$ cat config.mk
export PLATFORM = ihp-sg13g2
export DESIGN_NAME = hazard_stall_ctrl
export DESIGN_NICKNAME = d
export VERILOG_FILES = /design/src/rtl/hazard_stall_ctrl.sv
export SDC_FILE = /design/constraint.sdc
export NUM_CORES = 1
export LEC_CHECK = 0
export ABC_AREA = 0
export ABC_CLOCK_PERIOD_IN_PS = 2600
export BUFFER_PORTS_ARGS = -buffer_cell sg13g2_buf_4
export CORE_AREA = 24 24 87 90
export CTS_CLUSTER_DIAMETER = 200
export DETAILED_ROUTE_END_ITERATION = 12
export DIE_AREA = 0 0 111 114
export PLACE_DENSITY = 0.79
export SYNTH_ARGS = -nofsm -noshare
export SYNTH_HDL_FRONTEND = slang
export SYNTH_SLANG_ARGS = --single-unit
export TNS_END_PERCENT = 5
$ cat constraint.sdc
create_clock -name clock -period 2.6 [get_ports clock]
set_input_delay 0.39 -clock clock [delete_from_list [all_inputs] [get_ports clock]]
set_output_delay 0.39 -clock clock [all_outputs]
set_load 0.03 [all_outputs]
$ cat src/rtl/hazard_stall_ctrl.sv
// Load-use hazard detection and multdiv start/wait/done sequencing.
// Define HAZ_PERF_CNT_EN to enable the stall/multdiv performance counters.
module hazard_stall_ctrl #(
  parameter int REG_W      = 5,
  parameter int MD_TIMEOUT = 40,
  parameter int CNT_W      = 16
) (
  input  logic             clock,
  input  logic             reset,
  input  logic [REG_W-1:0] fd_rs,
  input  logic [REG_W-1:0] fd_rt,
  input  logic             fd_uses_rs,
  input  logic             fd_uses_rt,
  input  logic [REG_W-1:0] dx_rd,
  input  logic             dx_is_load,
  input  logic             dx_is_mult,
  input  logic             dx_is_div,
  input  logic             md_ready,
  input  logic             md_exception,
  output logic             stall_fd,
  output logic             hold_dx,
  output logic             bubble_dx,
  output logic             bubble_xm,
  output logic             ctrl_mult,
  output logic             ctrl_div,
  output logic             md_busy,
  output logic             md_done,
  output logic             md_err,
  output logic [CNT_W-1:0] stall_cycles,
  output logic [CNT_W-1:0] md_ops
);

  localparam int TW = $clog2(MD_TIMEOUT + 1);

  typedef enum logic [1:0] {
    S_IDLE,
    S_START,
    S_WAIT,
    S_DONE
  } state_t;

  state_t         state_q, state_d;
  logic [TW-1:0]  cnt_q;
  logic           err_q;
  logic           md_req;
  logic           lu_hit;
  logic           rd_nz;
  logic           timeout;

  assign md_req  = dx_is_mult | dx_is_div;
  assign rd_nz   = |dx_rd;
  assign timeout = (cnt_q == TW'(MD_TIMEOUT - 1));
  assign lu_hit  = dx_is_load & rd_nz &
                   ((fd_uses_rs & (fd_rs == dx_rd)) |
                    (fd_uses_rt & (fd_rt == dx_rd)));

  always_ff @(posedge clock or posedge reset) begin
    if (reset) begin
      state_q <= S_IDLE;
      cnt_q   <= '0;
      err_q   <= 1'b0;
    end else begin
      state_q <= state_d;
      if (state_d == S_START) begin
        cnt_q <= '0;
      end else if (state_q == S_WAIT) begin
        cnt_q <= cnt_q + TW'(1);
      end
      // Exception is sampled with ready; a timeout counts as an error
      if (state_q == S_WAIT && state_d == S_DONE) begin
        err_q <= md_ready ? md_exception : 1'b1;
      end
    end
  end

  always_comb begin
    state_d   = state_q;
    stall_fd  = 1'b0;
    hold_dx   = 1'b0;
    bubble_dx = 1'b0;
    bubble_xm = 1'b0;
    ctrl_mult = 1'b0;
    ctrl_div  = 1'b0;
    md_busy   = 1'b0;
    md_done   = 1'b0;
    md_err    = 1'b0;
    unique case (state_q)
      S_IDLE: begin
        if (md_req) begin
          state_d = S_START;
        end else if (lu_hit) begin
          stall_fd  = 1'b1;
          bubble_dx = 1'b1;
        end
      end
      S_START: begin
        state_d   = S_WAIT;
        ctrl_mult = dx_is_mult;
        ctrl_div  = dx_is_div & ~dx_is_mult;
        stall_fd  = 1'b1;
        hold_dx   = 1'b1;
        bubble_xm = 1'b1;
        md_busy   = 1'b1;
      end
      S_WAIT: begin
        if (md_ready || timeout) begin
          state_d = S_DONE;
        end
        stall_fd  = 1'b1;
        hold_dx   = 1'b1;
        bubble_xm = 1'b1;
        md_busy   = 1'b1;
      end
      S_DONE: begin
        state_d = S_IDLE;
        md_done = 1'b1;
        md_err  = err_q;
      end
      default: state_d = S_IDLE;
    endcase
  end

`ifdef HAZ_PERF_CNT_EN
  always_ff @(posedge clock or posedge reset) begin
    if (reset) begin
      stall_cycles <= '0;
      md_ops       <= '0;
    end else begin
      if (stall_fd && !(&stall_cycles)) begin
        stall_cycles <= stall_cycles + CNT_W'(1);
      end
      if (md_done && !(&md_ops)) begin
        md_ops <= md_ops + CNT_W'(1);
      end
    end
  end
`else
  assign stall_cycles = '0;
  assign md_ops       = '0;
`endif

endmodule

== Word-level counts from Yosys, hierarchy flattened ==
Index checks and enable logic that the tools add are counted.

* Reduce and logical (&&, ||, !) cells: 6
* Bitwise gates (word level): 8
* Eq/ne operators: 8
* $add $sub $neg: 1
* Muxes and demuxes: 15

{| class="wikitable"
|+ Operators by type and width
! kind !! number
|-
| 2-to-1 mux 6 bit || 2
|-
| == test 5 bit || 2
|-
| 2-to-1 mux 1 bit || 9
|-
| one-hot mux 2 bit (4 select lines) || 1
|-
| adder 6 x 1 -> 6 bit, second input constant || 1
|-
| == test 2 bit, second input constant || 3
|-
| == test 6 bit, second input constant || 1
|-
| AND 1 bit || 5
|-
| OR reduction 5 bit || 1
|-
| == test 2 x 1 -> 1 bit, second input constant || 2
|-
| 2-to-1 mux 2 bit || 2
|-
| logical NOT 2 bit || 1
|-
| OR 1 bit || 2
|-
| one-hot mux 1 bit (2 select lines) || 1
|-
| nonzero test 2 bit || 1
|-
| OR reduction 2 bit || 1
|-
| logical AND 1 bit || 1
|-
| logical OR 1 bit || 1
|-
| inverter 1 bit || 1
|}

* Output and inout port bits: 41
* Bits in registers: 9

== Logic depth before layout (Yosys ltp) ==
* Depth in word-level cells: 7
* Mapped depth: 5
* Mapped depth without buffers: 4

== Worst setup path before layout ==
No wires, ideal clock.

* Path type: input to output
* Start: input fd_rt[4]
* End: output bubble_dx
* Path buffers: 0
* Stages: 4
* Slack: 1019 ps
* Arrival: 1191 ps
* Cell sequence: xor2_1 -> nor4_1 -> a22oi_1 -> nor4_1

* Cells in the longest elaborated chain, start to end: 7

{| class="wikitable"
|+ Ends and longest elaborated chain
! element !! line !! RTL
|-
| start, declared || 11 || <nowiki>input logic [REG_W-1:0] fd_rt,</nowiki>
|-
| == test 5 bit || 55 || <nowiki>(fd_uses_rt & (fd_rt == dx_rd)));</nowiki>
|-
| AND 1 bit || 55 ||
|-
| OR 1 bit || 54 || <nowiki>((fd_uses_rs & (fd_rs == dx_rd)) |</nowiki>
|-
| AND 1 bit || 53 || <nowiki>assign lu_hit = dx_is_load & rd_nz &</nowiki>
|-
| 2-to-1 mux 1 bit || 91 || <nowiki>end else if (lu_hit) begin</nowiki>
|-
| 2-to-1 mux 1 bit || 89 || <nowiki>if (md_req) begin</nowiki>
|-
| 2-to-1 mux 1 bit || 87 || <nowiki>unique case (state_q)</nowiki>
|-
| end, declared || 22 || <nowiki>output logic bubble_dx,</nowiki>
|}

No other way between the ends.

== Worst setup path after layout ==
* Start: input dx_rd[2]
* End: output bubble_dx

* Cells in the longest elaborated chain, start to end: 7

{| class="wikitable"
|+ Ends and longest elaborated chain
! element !! line !! RTL
|-
| start, declared || 14 || <nowiki>input logic [REG_W-1:0] dx_rd,</nowiki>
|-
| == test 5 bit, on equally long branches || 54, 55 ||
|-
| AND 1 bit, on equally long branches || 54, 55 ||
|-
| OR 1 bit || 54 ||
|-
| AND 1 bit (*) || 53 ||
|-
| 2-to-1 mux 1 bit (*) || 91 ||
|-
| 2-to-1 mux 1 bit (*) || 89 ||
|-
| 2-to-1 mux 1 bit (*) || 87 ||
|}

Every way passes the cells marked *; elsewhere a longest branch is shown, timed or not.

==> impl_metrics.toml <==
[cells_and_area]
nets = 166
regArea_sq_um = 441
nFillCells = 242
final_cell_count_no_fill = 141
multi_input_area_sq_um = 608
layout_common_cells = "tielo (32), buf_4 (32), xor2_1 (10)"
layout-drive-gt1-share_pct = 25.5
area_growth_pct = 33.6
final_cell_area_sq_um = 1820
antenna_cells = 0
utilization_pct = 47.9

[detailed_routing]
antenna_left = 0
drt_iter0_drc = 49
via_per_inst = 4.55
drc = 0
firstDrtPassIters = 4
wl_per_cell_microns = 26.5
wirelength_microns = 3740
vias = 641

[die]
ios = 65
floorplan.rows = 16
num_tap_cells = 0
initial_utilization_pct = 35.9
core_sq_um = 3800
die_h_microns = 114
chipWidth_microns = 111
fp.dieArea_sq_um = 12700

[global_route]
antenna_found_initial = 0
gr-total-overflow = 0
grt_pass1_vias = 735
grtUsageTotal_pct = 4.14
grt_max_degree = 9
grt_pass1_wl_microns = 5450

[placed_design]
dp_cells = 137
finalWeightedCongestion = 0.521
dp_hpwl_microns = 3370
portBuffers = 32
placed_cell_area_sq_um = 1790

[sta]
fin_crit_ps = 1570
tightest_slew_ps = 297
slew_headroom_pct = 88.2
hold_viol = 0
fanout_violations = 0
min_period_over_period_pct = 60.3
rsz0062_at_grt = "no"
clock.fmax_ghz = 0.637
finalSetupTns_ps = 0
drv_slew = 0
skew_ps = 4.91
setup_violations = 0

[worst_setup_path]
critPathKind = "in2out"
crit_chain = "buf_4 -> xor2_1 -> nor4_1 -> a22oi_1 -> nor4_1 -> buf_4"
worst_r2r_endpoint = "cnt_q[5]"
cp_max_fo = 3
start_kind = "input port"
path_delay_family = "simple AND/OR/NAND/NOR gates"
reg2reg_depth = 4
required_ps = 2210
cp.arrival_ps = 1180
cpMaxStageDelayCell = "nor4_1"
slowest_delay_ps = 180
path_buf_inv = 2
r2r_start = "state_q[1]"
crit_path_end_kind = "output pin"
r2r_slack_ps = 1550

[clocking]
postCtsSetupBuffers = 0
clock_path_buffers = 2
cts_made_buffers = 3
cts_resized = 0
clock_latency_ps = 160
cts_tree = "done"
clock-sinks = 9
clockRootBuffer = "buf_2"
h-tree-depth = 1
path_clk_slew_ps = 50
cts_hold_repair.buffers = 0

[logic_synthesis]
syn_area_per_cell_sq_um = 12.6
ys_warn_count = 1
synth_seq_cells = 9
synth.area.top_cells = "dfrbpq_1 (32%), buf_1 (18%), xor2_1 (11%)"
yosysTopAreaCell = "dfrbpq_1"
ys_types = 23
yosysSeqAreaShare_pct = 32.3
synth_top_area_share_pct = 32.3
syn_inst = 108
syn_area_sq_um = 1360

[worst_hold_path]
whs_endpoint = "cnt_q[1]"
hold_path_startpoint = "cnt_q[1]"
min_path_cells = 1
hold_path_class = "reg2reg"

[run_status]
outcome = "completed"

[power_and_ir_drop]
design_power_total_uw = 662
peakVddDrop_mv = 1.54
powerDensity_nw_per_um2 = 363
p_leak_uw = 0.132

[flow_run]
max-cap-violations = 0
[Yosys cell counts (all sizes together)]
| cell type | number |
|---|---|
| nand2 | 1 |
| xnor2 | 4 |
| o21ai | 5 |
| and4 | 1 |
| nor4 | 5 |
| a21o | 1 |
| xor2 | 10 |
| nand4 | 2 |
| nand2b | 2 |
| buf | 35 |
| tielo | 1 |
| nand3 | 3 |
| a22oi | 2 |
| nor2 | 7 |
| or2 | 1 |
| nor2b | 3 |
| and2 | 6 |
| inv | 7 |
| dfrbpq | 9 |
| nor3 | 2 |
| mux2 | 1 |
[where the power goes]
group / internal (uW) / total [uW] / switching [uW]
combinational: 135 / 330 / 195
clock: 24.1 / 53.8 / 29.6
sequential: 246 / 278 / 31.8
total: 405 / 662 / 256
[flip-flops by register name, indices dropped and copies added, names as in the netlist]
signal,cells
state_q,2
cnt_q,6
err_q,1
[cell type report]
type,count,area share (%)
multi-input combinational,56,33.3
inverter,7,2.09
timing repair buffer,33,25.9
clock buffer,3,1.49
tie,32,12.7
clock inverter,1,0.299
sequential,9,24.2
[worst max-delay path by stage]
stage                     startpoint   endpoint  slack [ps]  cells past startpoint
after floorplan             fd_rt[4]  bubble_dx        1020                      4
after global placement      dx_rd[2]  bubble_dx        1050                      6
after detailed placement    fd_rt[4]  bubble_dx        1020                      6
after CTS                   fd_rt[4]  bubble_dx        1020                      6
after global routing        dx_rd[2]  bubble_dx         920                      6
final                       dx_rd[2]  bubble_dx        1030                      6
[cells by family after synthesis]
family / synth area share (%)
mux: 1.33
flops: 32.3
other cells: 0.532
simple gates: 22.5
buf+inv: 22.6
xor+xnor: 14.9
compound gates: 5.85
[per-layer routing]
| layer | up-vias | wire length (microns) | global-route usage [%] | share of wire (%) |
|---|---|---|---|---|
| Metal2 | 277 | 2300 | 11.2 | 61 |
| Metal5 | - | 0 | 0 | 0 |
| Metal4 | 0 | 15 | 0 | 0.40 |
| Metal3 | 8 | 1430 | 6.05 | 38 |
| Metal1 | 356 | - | - | - |
[stage by stage]
| stage | setup WS [ps] | hold WS [ps] |
|---|---|---|
| floorplan | 1020 | 270 |
| global placement | 1050 | 282 |
| detailed placement | 1020 | 293 |
| CTS | 1020 | 310 |
| global route | 919 | 338 |
| finish | 1030 | 306 |
No activity file was read; power rests on OpenSTA's default activity.
